Note: the PDK is modified. The flow below ran on IHP SG13G2 with a modified .lib file, in which the cells' delays, pin capacitances and power were randomly rescaled. The results are therefore not those of the original IHP SG13G2. The other PDK files (.lef, .gds, wire RC) are unchanged.

--- src/rtl/alu_mul_seq.sv ---
// Sequential unsigned 32x32->64 shift-add multiplier that borrows the shared
// 32-bit ALU as its only adder, one partial-product add per RUN cycle.
module alu_mul_seq #(
    parameter logic [2:0] OP_ADD = 3'b010
) (
    input  logic        clk,
    input  logic        reset,
    input  logic        start,
    input  logic [31:0] mcand,
    input  logic [31:0] mplier,
    output logic        busy,
    output logic        done,
    output logic [63:0] product,
    output logic [31:0] alu_a,
    output logic [31:0] alu_b,
    output logic [2:0]  alu_op,
    input  logic [31:0] alu_out,
    input  logic        alu_cout
);

    localparam int unsigned W     = 32;
    localparam int unsigned CNT_W = 5;

    localparam logic [CNT_W-1:0] CNT_LAST = CNT_W'(W - 1);

    localparam logic [1:0] S_IDLE = 2'd0;
    localparam logic [1:0] S_RUN  = 2'd1;
    localparam logic [1:0] S_DONE = 2'd2;

    logic [1:0]       state;
    logic [1:0]       state_next;
    logic [W-1:0]     hi;
    logic [W-1:0]     lo;
    logic [W-1:0]     mcand_r;
    logic [CNT_W-1:0] cnt;
    logic [2*W-1:0]   step_c;

    // 33-bit ALU sum shifted right by one into the {hi,lo} pair
    assign step_c = {alu_cout, alu_out, lo[W-1:1]};

    assign alu_a  = hi;
    assign alu_b  = lo[0] ? mcand_r : '0;
    assign alu_op = OP_ADD;

    always_comb begin
        state_next = state;
        case (state)
            S_IDLE:  if (start) state_next = S_RUN;
            S_RUN:   if (cnt == CNT_LAST) state_next = S_DONE;
            S_DONE:  state_next = S_IDLE;
            default: state_next = S_IDLE;
        endcase
    end

    always_ff @(posedge clk) begin
        if (reset) begin
            state <= S_IDLE;
            busy  <= 1'b0;
            done  <= 1'b0;
        end else begin
            state <= state_next;
            busy  <= (state_next == S_RUN);
            done  <= (state_next == S_DONE);
        end
    end

    always_ff @(posedge clk) begin
        if (reset) begin
            hi      <= '0;
            lo      <= '0;
            mcand_r <= '0;
            cnt     <= '0;
            product <= '0;
        end else begin
            case (state)
                S_IDLE: begin
                    if (start) begin
                        hi      <= '0;
                        lo      <= mplier;
                        mcand_r <= mcand;
                        cnt     <= '0;
                    end
                end
                S_RUN: begin
                    {hi, lo} <= step_c;
                    cnt      <= CNT_W'(cnt + CNT_W'(1));
                    if (cnt == CNT_LAST) product <= step_c;
                end
                default: ;
            endcase
        end
    end

endmodule

--- config.mk ---
export PLATFORM = ihp-sg13g2
export DESIGN_NAME = alu_mul_seq
export DESIGN_NICKNAME = d
export VERILOG_FILES = /design/src/rtl/alu_mul_seq.sv
export SDC_FILE = /design/constraint.sdc
export NUM_CORES = 1
export LEC_CHECK = 0
export BUFFER_PORTS_ARGS = -buffer_cell sg13g2_buf_4
export CAP_MARGIN = 20
export CORE_MARGIN = 22
export CORE_UTILIZATION = 54
export DETAILED_ROUTE_END_ITERATION = 6
export HOLD_SLACK_MARGIN = 0.15
export LIB_FILES = /design/modified/sg13g2_stdcell_typ_1p20V_25C.lib
export PLACE_DENSITY = 0.83
export SYNTH_ARGS = -nofsm -noshare
export SYNTH_HDL_FRONTEND = slang
export SYNTH_SLANG_ARGS = --single-unit
export TNS_END_PERCENT = 10
--- constraint.sdc ---
create_clock -name clk -period 2.2 [get_ports clk]
set_input_delay 0.22 -clock clk [delete_from_list [all_inputs] [get_ports clk]]
set_output_delay 0.22 -clock clk [all_outputs]
set_load 0.005 [all_outputs]
--- ihp-sg13g2_excerpts/config.mk ---
# From ihp-sg13g2/config.mk (excerpt)
# The design's config.mk overrides what is set with ?=.
export DONT_USE_CELLS += \
sg13g2_lgcp_1 \
sg13g2_sighold \
sg13g2_slgcp_1 \
sg13g2_dfrbp_2
export MIN_ROUTING_LAYER    ?= Metal2
export MAX_ROUTING_LAYER    ?= Metal5
--- ihp-sg13g2_excerpts/tech.lef ---
# From ihp-sg13g2/lef/sg13g2_tech.lef (excerpt)
LAYER Metal1
  TYPE ROUTING ;
  DIRECTION HORIZONTAL ;
  PITCH 0.42 ;
  WIDTH 0.16 ;
END Metal1
LAYER Metal2
  TYPE ROUTING ;
  DIRECTION VERTICAL ;
  PITCH 0.48 ;
  WIDTH 0.20 ;
END Metal2
LAYER Metal3
  TYPE ROUTING ;
  DIRECTION HORIZONTAL ;
  PITCH 0.42 ;
  WIDTH 0.20 ;
END Metal3
LAYER Metal4
  TYPE ROUTING ;
  DIRECTION VERTICAL ;
  PITCH 0.48 ;
  WIDTH 0.20 ;
END Metal4
LAYER Metal5
  TYPE ROUTING ;
  DIRECTION HORIZONTAL ;
  PITCH 0.42 ;
  WIDTH 0.20 ;
END Metal5
# From ihp-sg13g2/lef/sg13g2_stdcell.lef (excerpt)
SITE CoreSite
  CLASS CORE ;
  SIZE 0.48 BY 3.78 ;
END CoreSite
--- ihp-sg13g2_excerpts/setRC.tcl ---
# From ihp-sg13g2/setRC.tcl (excerpt)
# kohm/um and pF/um, for estimates until the routed wires are extracted.
set_layer_rc -layer Metal2 -resistance 2.53519E-03 -capacitance 1.69121E-04
set_layer_rc -layer Metal3 -resistance 1.54329E-03 -capacitance 1.82832E-04
set_layer_rc -layer Metal4 -resistance 6.31424E-04 -capacitance 1.66454E-04
set_layer_rc -layer Metal5 -resistance 6.84051E-04 -capacitance 8.57431E-05
set_wire_rc -signal -resistance 2.07259E-03 -capacitance 1.73072E-04
set_wire_rc -clock -resistance 2.48603E-03 -capacitance 1.44812E-04
--- ihp-sg13g2_excerpts/modified/cells.lib ---
/* Modified .lib (not the original IHP SG13G2 values) */
/* Excerpt of the modified library that the flow read. Cells: for some kinds of gate, the type with
   the most total area after synthesis. Some cells of the worst setup path after layout are
   included. Some of that path's arcs have their delay table, with only the index points near the
   path's slews and loads. Further tables are examples, with their first few index points only.
   Other cells, attributes and tables are omitted. */
/* /design/modified/sg13g2_stdcell_typ_1p20V_25C.lib (modified) */
library (sg13g2_stdcell_typ_1p20V_25C) {
  delay_model : table_lookup;
  capacitive_load_unit (1,pf);
  leakage_power_unit : "1pW";
  time_unit : "1ns";
  voltage_unit : "1V";
  nom_voltage : 1.2;
  power_lut_template (POWER_7x7ds1) {
    variable_1 : input_transition_time;
    variable_2 : total_output_net_capacitance;
  }
  lu_table_template (TIMING_DELAY_7x7ds1) {
    variable_1 : input_net_transition;
    variable_2 : total_output_net_capacitance;
  }
  power_lut_template (passive_POWER_7x1ds1) {
    variable_1 : input_transition_time;
  }
  cell (sg13g2_a21oi_2) {
    area : 14.5152;
    cell_leakage_power : 105.315;
    pin (Y) {
      direction : "output";
      function : "!((A1*A2)+B1)";
      timing () {
        related_pin : "A1";
        timing_sense : negative_unate;
        timing_type : combinational;
        cell_rise (TIMING_DELAY_7x7ds1) {
          index_1 ("0.0186, 0.0966, 0.174");
          index_2 ("0.001, 0.0468, 0.078");
          values ( \
            "0.0503733, 0.210654, 0.317422", \
            "0.0794115, 0.248854, 0.356165", \
            "0.0946827, 0.280865, 0.389526" \
          );
        }
      }
      internal_power () {
        related_pin : "B1";
        rise_power (POWER_7x7ds1) {
          index_1 ("0.0186, 0.0966, 0.174");
          index_2 ("0.001, 0.0468");
          values ( \
            "0.00582532, 0.00716546", \
            "0.00580731, 0.0065858", \
            "0.0064223, 0.00626469" \
          );
        }
      }
    }
    pin (A1) {
      direction : "input";
      capacitance : 0.00720817;
    }
    pin (A2) {
      direction : "input";
      capacitance : 0.00753955;
    }
    pin (B1) {
      direction : "input";
      capacitance : 0.00699374;
    }
  }
  cell (sg13g2_and2_1) {
    area : 9.072;
    cell_leakage_power : 90.8226;
    pin (X) {
      direction : "output";
      function : "(A*B)";
      timing () {
        related_pin : "A";
        timing_sense : positive_unate;
        timing_type : combinational;
        cell_rise (TIMING_DELAY_7x7ds1) {
          index_1 ("0.0186, 0.0966");
          index_2 ("0.001, 0.0234, 0.039");
          values ( \
            "0.0914905, 0.186413, 0.246723", \
            "0.135912, 0.232178, 0.292383" \
          );
        }
      }
    }
    pin (A) {
      direction : "input";
      capacitance : 0.00233916;
    }
    pin (B) {
      direction : "input";
      capacitance : 0.00233323;
    }
  }
  cell (sg13g2_buf_1) {
    area : 7.2576;
    pin (X) {
      direction : "output";
      function : "A";
      timing () {
        related_pin : "A";
        timing_sense : positive_unate;
        timing_type : combinational;
        cell_rise (TIMING_DELAY_7x7ds1) {
          index_1 ("0.0966, 0.174");
          index_2 ("0.001, 0.0234, 0.039");
          values ( \
            "0.143546, 0.258164, 0.333674", \
            "0.179553, 0.295448, 0.370813" \
          );
        }
      }
    }
    pin (A) {
      direction : "input";
      capacitance : 0.00192388;
    }
  }
  cell (sg13g2_buf_16) {
    area : 45.36;
    cell_leakage_power : 706.549;
    pin (X) {
      direction : "output";
      function : "A";
    }
    pin (A) {
      direction : "input";
      capacitance : 0.0144924;
    }
  }
  cell (sg13g2_buf_2) {
    area : 9.072;
    pin (X) {
      direction : "output";
      function : "A";
      timing () {
        related_pin : "A";
        timing_sense : positive_unate;
        timing_type : combinational;
        cell_rise (TIMING_DELAY_7x7ds1) {
          index_1 ("0.0966, 0.174, 0.3294");
          index_2 ("0.001, 0.0468");
          values ( \
            "0.16177, 0.284971", \
            "0.203678, 0.329442", \
            "0.26433, 0.39741" \
          );
        }
      }
    }
    pin (A) {
      direction : "input";
      capacitance : 0.00222637;
    }
  }
  cell (sg13g2_buf_4) {
    area : 14.5152;
    pin (X) {
      direction : "output";
      function : "A";
      timing () {
        related_pin : "A";
        timing_sense : positive_unate;
        timing_type : combinational;
        cell_rise (TIMING_DELAY_7x7ds1) {
          index_1 ("0.0966, 0.174, 0.3294");
          index_2 ("0.001, 0.0936");
          values ( \
            "0.194732, 0.327582", \
            "0.245779, 0.382908", \
            "0.321808, 0.468219" \
          );
        }
      }
    }
    pin (A) {
      direction : "input";
      capacitance : 0.00314683;
    }
  }
  cell (sg13g2_dfrbpq_1) {
    area : 48.9888;
    cell_leakage_power : 439.044;
    pin (Q) {
      direction : "output";
      function : "IQ";
      timing () {
        related_pin : "CLK";
        timing_sense : non_unate;
        timing_type : rising_edge;
        cell_rise (TIMING_DELAY_7x7ds1) {
          index_1 ("0.0186, 0.0966, 0.174");
          index_2 ("0.001, 0.0234");
          values ( \
            "0.201642, 0.285807", \
            "0.250109, 0.335016", \
            "0.283222, 0.367973" \
          );
        }
      }
    }
    pin (CLK) {
      direction : "input";
      capacitance : 0.00282507;
      internal_power () {
        rise_power (passive_POWER_7x1ds1) {
          index_1 ("0.0186, 0.0966, 0.174");
          values ( \
            "0.0117096, 0.0113001, 0.0113281" \
          );
        }
      }
    }
    pin (D) {
      direction : "input";
      capacitance : 0.00144801;
    }
    pin (RESET_B) {
      direction : "input";
      capacitance : 0.00518839;
    }
    ff (IQ,IQN) {
      clear : "RESET_B'";
      clocked_on : "CLK";
      next_state : "D";
    }
  }
  cell (sg13g2_inv_1) {
    area : 5.4432;
    cell_leakage_power : 35.2818;
    pin (Y) {
      direction : "output";
      function : "!(A)";
      timing () {
        related_pin : "A";
        timing_sense : negative_unate;
        timing_type : combinational;
        cell_rise (TIMING_DELAY_7x7ds1) {
          index_1 ("0.0186, 0.0966, 0.174");
          index_2 ("0.001, 0.0234, 0.039");
          values ( \
            "0.031464, 0.129892, 0.19605", \
            "0.0609451, 0.19489, 0.263683", \
            "0.0756727, 0.246376, 0.323193" \
          );
        }
      }
    }
    pin (A) {
      direction : "input";
      capacitance : 0.00338359;
    }
  }
  cell (sg13g2_nand2_2) {
    area : 10.8864;
    cell_leakage_power : 94.751;
    pin (Y) {
      direction : "output";
      function : "!(A*B)";
      timing () {
        related_pin : "A";
        timing_sense : negative_unate;
        timing_type : combinational;
        cell_rise (TIMING_DELAY_7x7ds1) {
          index_1 ("0.0186, 0.0966");
          index_2 ("0.001, 0.0468, 0.078");
          values ( \
            "0.0329161, 0.139576, 0.209406", \
            "0.0627448, 0.208257, 0.28051" \
          );
        }
      }
      internal_power () {
        related_pin : "B";
        rise_power (POWER_7x7ds1) {
          index_1 ("0.0186, 0.0966");
          index_2 ("0.001, 0.0468");
          values ( \
            "0.00706118, 0.00767155", \
            "0.00654591, 0.00716897" \
          );
        }
      }
    }
    pin (A) {
      direction : "input";
      capacitance : 0.00514429;
    }
    pin (B) {
      direction : "input";
      capacitance : 0.00525608;
    }
  }
  cell (sg13g2_nor2_1) {
    area : 7.2576;
    cell_leakage_power : 68.8265;
    pin (Y) {
      direction : "output";
      function : "!(A+B)";
      timing () {
        related_pin : "A";
        timing_sense : negative_unate;
        timing_type : combinational;
        cell_rise (TIMING_DELAY_7x7ds1) {
          index_1 ("0.0186, 0.0966");
          index_2 ("0.001, 0.0234");
          values ( \
            "0.0570491, 0.235167", \
            "0.0892304, 0.277494" \
          );
        }
      }
    }
    pin (A) {
      direction : "input";
      capacitance : 0.00340556;
    }
    pin (B) {
      direction : "input";
      capacitance : 0.00326935;
    }
  }
  cell (sg13g2_o21ai_1) {
    area : 9.072;
    cell_leakage_power : 55.7216;
    pin (Y) {
      direction : "output";
      function : "!((A1+A2)*B1)";
      timing () {
        related_pin : "A1";
        timing_sense : negative_unate;
        timing_type : combinational;
        cell_rise (TIMING_DELAY_7x7ds1) {
          index_1 ("0.0186, 0.0966");
          index_2 ("0.001, 0.0234, 0.039");
          values ( \
            "0.078873, 0.26388, 0.390561", \
            "0.112511, 0.302118, 0.429133" \
          );
        }
      }
    }
    pin (A1) {
      direction : "input";
      capacitance : 0.00313554;
    }
    pin (A2) {
      direction : "input";
      capacitance : 0.00310676;
    }
    pin (B1) {
      direction : "input";
      capacitance : 0.00298496;
    }
  }
  cell (sg13g2_or3_1) {
    area : 12.7008;
    cell_leakage_power : 52.4269;
    pin (X) {
      direction : "output";
      function : "(A+B+C)";
      timing () {
        related_pin : "A";
        timing_sense : positive_unate;
        timing_type : combinational;
        cell_rise (TIMING_DELAY_7x7ds1) {
          index_1 ("0.0186, 0.0966, 0.174");
          index_2 ("0.001, 0.0234");
          values ( \
            "0.0929612, 0.190364", \
            "0.151836, 0.249807", \
            "0.191864, 0.291407" \
          );
        }
      }
    }
    pin (A) {
      direction : "input";
      capacitance : 0.00256829;
    }
    pin (B) {
      direction : "input";
      capacitance : 0.00250235;
    }
    pin (C) {
      direction : "input";
      capacitance : 0.00237905;
    }
  }
  cell (sg13g2_tiehi) {
    area : 7.2576;
    cell_leakage_power : 45.8722;
    pin (L_HI) {
      direction : "output";
      function : "1";
    }
  }
  cell (sg13g2_xnor2_1) {
    area : 14.5152;
    cell_leakage_power : 179.186;
    pin (Y) {
      direction : "output";
      function : "!(A^B)";
      timing () {
        related_pin : "A";
        timing_sense : non_unate;
        timing_type : combinational;
        cell_rise (TIMING_DELAY_7x7ds1) {
          index_1 ("0.0186, 0.0966, 0.174");
          index_2 ("0.001, 0.0234, 0.039");
          values ( \
            "0.0886656, 0.303856, 0.450446", \
            "0.133559, 0.35629, 0.503473", \
            "0.161447, 0.401578, 0.550032" \
          );
        }
      }
    }
    pin (A) {
      direction : "input";
      capacitance : 0.00539692;
    }
    pin (B) {
      direction : "input";
      capacitance : 0.00488478;
    }
  }
}
# results with the modified .lib
# Use of the excerpt's cells after synthesis
synth_cells_by_type:
  columns: ["lib_cell", "n", "total_area_um2"]
  rows:
  - ["dfrbpq_1", 167, 8181.1]
  - ["nand2_2", 110, 1197.5]
  - ["a21oi_2", 50, 725.8]
  - ["buf_16", 13, 589.7]
  - ["nor2_1", 68, 493.5]
  - ["and2_1", 33, 299.4]
  - ["buf_1", 35, 254.0]
  - ["buf_2", 20, 181.4]
  - ["o21ai_1", 4, 36.3]
  - ["buf_4", 2, 29.0]
  - ["xnor2_1", 1, 14.5]
  - ["or3_1", 1, 12.7]
  - ["tiehi", 1, 7.3]
  - ["inv_1", 1, 5.4]
  - ["types not in the excerpt (15)", 284, 2771.2]
  - ["total", 790, 14798.9]

# Slew, load and delay along the final worst setup path
# With extracted wires. A load is pins plus wire; the timer also models wire resistance, so a delay can differ from the table's value at that load.
layout_launch:
  path_type: "flip-flop to output port"
  launch_clock_arrival_ns: 0.6651
layout_path_arcs:
  columns: ["lib_cell", "pins", "edges", "input_wire_delay_ns", "input_slew_ns", "load_pF", "arc_delay_ns"]
  rows:
  - ["dfrbpq_1", "CLK->Q", "rise->rise", 0.0000, 0.0439, 0.0230, 0.3001]
  - ["buf_1", "A->X", "rise->rise", 0.0003, 0.1286, 0.0376, 0.3420]
  - ["buf_2", "A->X", "rise->rise", 0.0002, 0.2745, 0.0275, 0.3182]
  - ["buf_4", "A->X", "rise->rise", 0.0003, 0.1240, 0.0178, 0.2371]
layout_path_end:
  arrival_ns: 1.8637
  required_ns: 1.9800
  setup_slack_ns: 0.1163

# results with the modified .lib
==> run summary <==
Ratio of cells with drive above 1 in the final layout = 0.340
Worst reg-to-reg setup slack = 0.18 ns
Initial DRC count = 497
Crit-path cells = buf_1 > buf_2 > buf_4
Status = finished with violations
Initial antenna violation count = 0
Final net count = 1479
Reg2Reg Depth = 6
Fmax = 0.480 GHz
Clk Latency, worst-skew pair = 0.67 ns
TAP cells = 0
Measured slew at the worst slew-check pin = 0.538 ns
RSZ-0062 raised after global routing = false
Slowest stage delay, CP = 0.34 ns
Die W = 210 um
N_diodes = 0
CP bufs+invs = 3
Top cell family by delay on the critical path = buffers and inverters
Post-synthesis simple-gate area fraction = 0.225
Arr. time, crit path = 1.86 ns
Slew headroom = 0.786
Post-DP HPWL = 26400 um
Min-delay worst type = in2reg
Io pins = 233
Cell Area, Synth = 14800 sq um
Largest family of logic cells by synthesized area = simple AND/OR/NAND/NOR gates
Total gr overflow = 0
Syn avg cell area = 18.7 sq um
Max-cap viol count = 0
Vias in the first global route = 7665
Leakage dissipation = 340 nW
CTS tree = done
Drt pass-1 iters = 5
Worst Path Required = 1.98 ns
Hold WS = 0.250 ns
Period minus WS final = 2.08 ns
Power Density = 461 nW/um^2
All-Layer GR Usage = 0.112
Port-buffer cells = 229
Critical path class = reg2out
VDD IR max = 10.5 mV
Final setup TNS = 0 ns
Part of the cycle the worst path needs = 0.947
First-pass GRT wire length = 56400 um
Primary FF master, synth = dfrbpq_1
Multiplexer share of the synthesized area = 0
Post-CTS setup buffers = 0
Post-synthesis xor/xnor area fraction = 0.000981
Crit. End Element = output pin
Worst R2R Start = state[0]
Pins Over Slew Limit = 0
Die Y = 210 um
Number of setup violations in the final report = 0
Violated checks = fanout limit
DRT Wirelength = 37400 um
YS warnings = 1
# clock sinks = 167
Commonest cells after routing, fill and taps aside = buf_4, tiehi, dfrbpq_1
Min-Delay Path Depth = 5
DR vias/cell = 5.40
Detailed-route via count = 7477
Hold worst-path end = mcand_r[23]
Root Buffer = buf_8
Slowest-stage cell, CP = buf_1
Residual DRC = 0
Synth Instances = 790
Clk buf depth = 3
Core Rows = 43
Starting Density = 0.551
CP Max Fanout = 7
Synthesis-to-layout area growth = 50.4%
Commonest non-fill, non-tap cell in the layout = buf_4
Compound-Gate Fraction of Synth Area = 0.139
Largest net degree at the start of global routing = 17
Worst Clk Skew = 0.0105 ns
Reg2reg end = alu_a[11]
CTS Buf Count = 49
Seq/Total Area, Yosys = 0.553
Max-fanout violation count = 1
GP Congestion = 0.594
Reg clk slew, reported paths = 0.05 ns
Unique cell type count in the Yosys netlist = 29
Hold path start = start
Crit start category = flip-flop
Placeable Area = 26800 sq um
Die area = 43900 sq um
Post-route ant nets = 0
Synthesized flop and latch total = 167
Count of final hold-check violations = 0
CTS H-tree lvls = 5
Routed WL per cell = 27.0 um
-- metrics by stage --
step / worst slack, ns / total power, mW / area, sq um / std cells / utilization
floorplan: 0.530 / 4.92 / 16000 / 958 / -
global placement: 0.218 / 5.22 / 19000 / 1230 / 0.709
detailed placement: 0.159 / 5.23 / 19000 / 1230 / 0.709
CTS: 0.0262 / 10.3 / 22200 / 1384 / 0.829
global route: 0.0132 / 10.5 / 22300 / 1384 / 0.829
finish: 0.116 / 10.3 / 22300 / 1384 / 0.829
-- how the worst max path moves through the flow --
stage / startpoint / endpoint / slack [ns] / cells past startpoint
final: state[0] / busy / 0.12 / 3
after global placement: state[0] / lo[27] / 0.22 / 5
after detailed placement: start / lo[27] / 0.16 / 6
after CTS: state[0] / busy / 0.03 / 3
after floorplan: cnt[0] / product[10] / 0.53 / 9
after global routing: state[0] / busy / 0.01 / 3
-- registers in the layout, summed over array words and instances, names as in the netlist --
register,flops
mcand_r,32
state,1
cnt,5
done,1
lo,32
product,64
alu_a,32
-- layout make-up --
cell class	instances	area, sq um
multi-input combinational	544	5400
inverter	1	5.44
tie	170	1230
timing repair buffer	446	5830
clock buffer	56	1610
fill	941	4580
sequential	167	8180
-- report_power, final --
| part | internal [mW] | switching [mW] |
|---|---|---|
| registers | 4.48 | 0.0568 |
| logic | 0.548 | 0.291 |
| clock network | 3.93 | 0.951 |
| total | 8.96 | 1.30 |
-- kinds of logic after synthesis --
logic type             Yosys count
AND/OR/NAND/NOR                372
AO/OA/AOI/OAI                  171
flip-flops                     167
buffers and inverters           77
other                            2
XOR/XNOR                         1
-- per-layer routing --
metal	wire length (um)	vias up	track usage
Metal3	15300	229	0.163
Metal2	20600	3424	0.299
Metal1	-	3824	-
Metal4	1520	0	0.00381
Metal5	0	-	0
-- cells in the mapped netlist (2+ instances only) --
master | n | share of area
nor2b_2 | 2 | 0.0017
buf_4 | 2 | 0.0020
nor2_1 | 68 | 0.033
a21oi_2 | 50 | 0.049
nor3_1 | 32 | 0.020
nand2b_1 | 2 | 0.0012
nand2_1 | 84 | 0.041
buf_2 | 20 | 0.012
buf_16 | 13 | 0.040
a21oi_1 | 52 | 0.032
and2_1 | 33 | 0.020
nand3b_1 | 3 | 0.0026
a22oi_1 | 32 | 0.023
nand2_2 | 110 | 0.081
buf_1 | 35 | 0.017
nand3_1 | 2 | 0.0012
buf_8 | 6 | 0.0096
nor2b_1 | 33 | 0.020
a221oi_1 | 32 | 0.031
o21ai_1 | 4 | 0.0025
dfrbpq_1 | 167 | 0.55
-- repair_timing --
| action | CTS | global route |
|---|---|---|
| hold buffers | 98 | 0 |
| endpoints found under the setup margin | 7 | 21 |
| endpoints found under the hold margin | 133 | 0 |
| resized for setup | 1 | 5 |
-- tightest hold or removal path: cells and delay by family --
kind	cells	cell delay (ns)
AO/OA/AOI/OAI	1	0.07
AND/OR/NAND/NOR	3	0.48
buffers and inverters	1	0.10
Note: power is estimated with default switching activity, not from simulation.
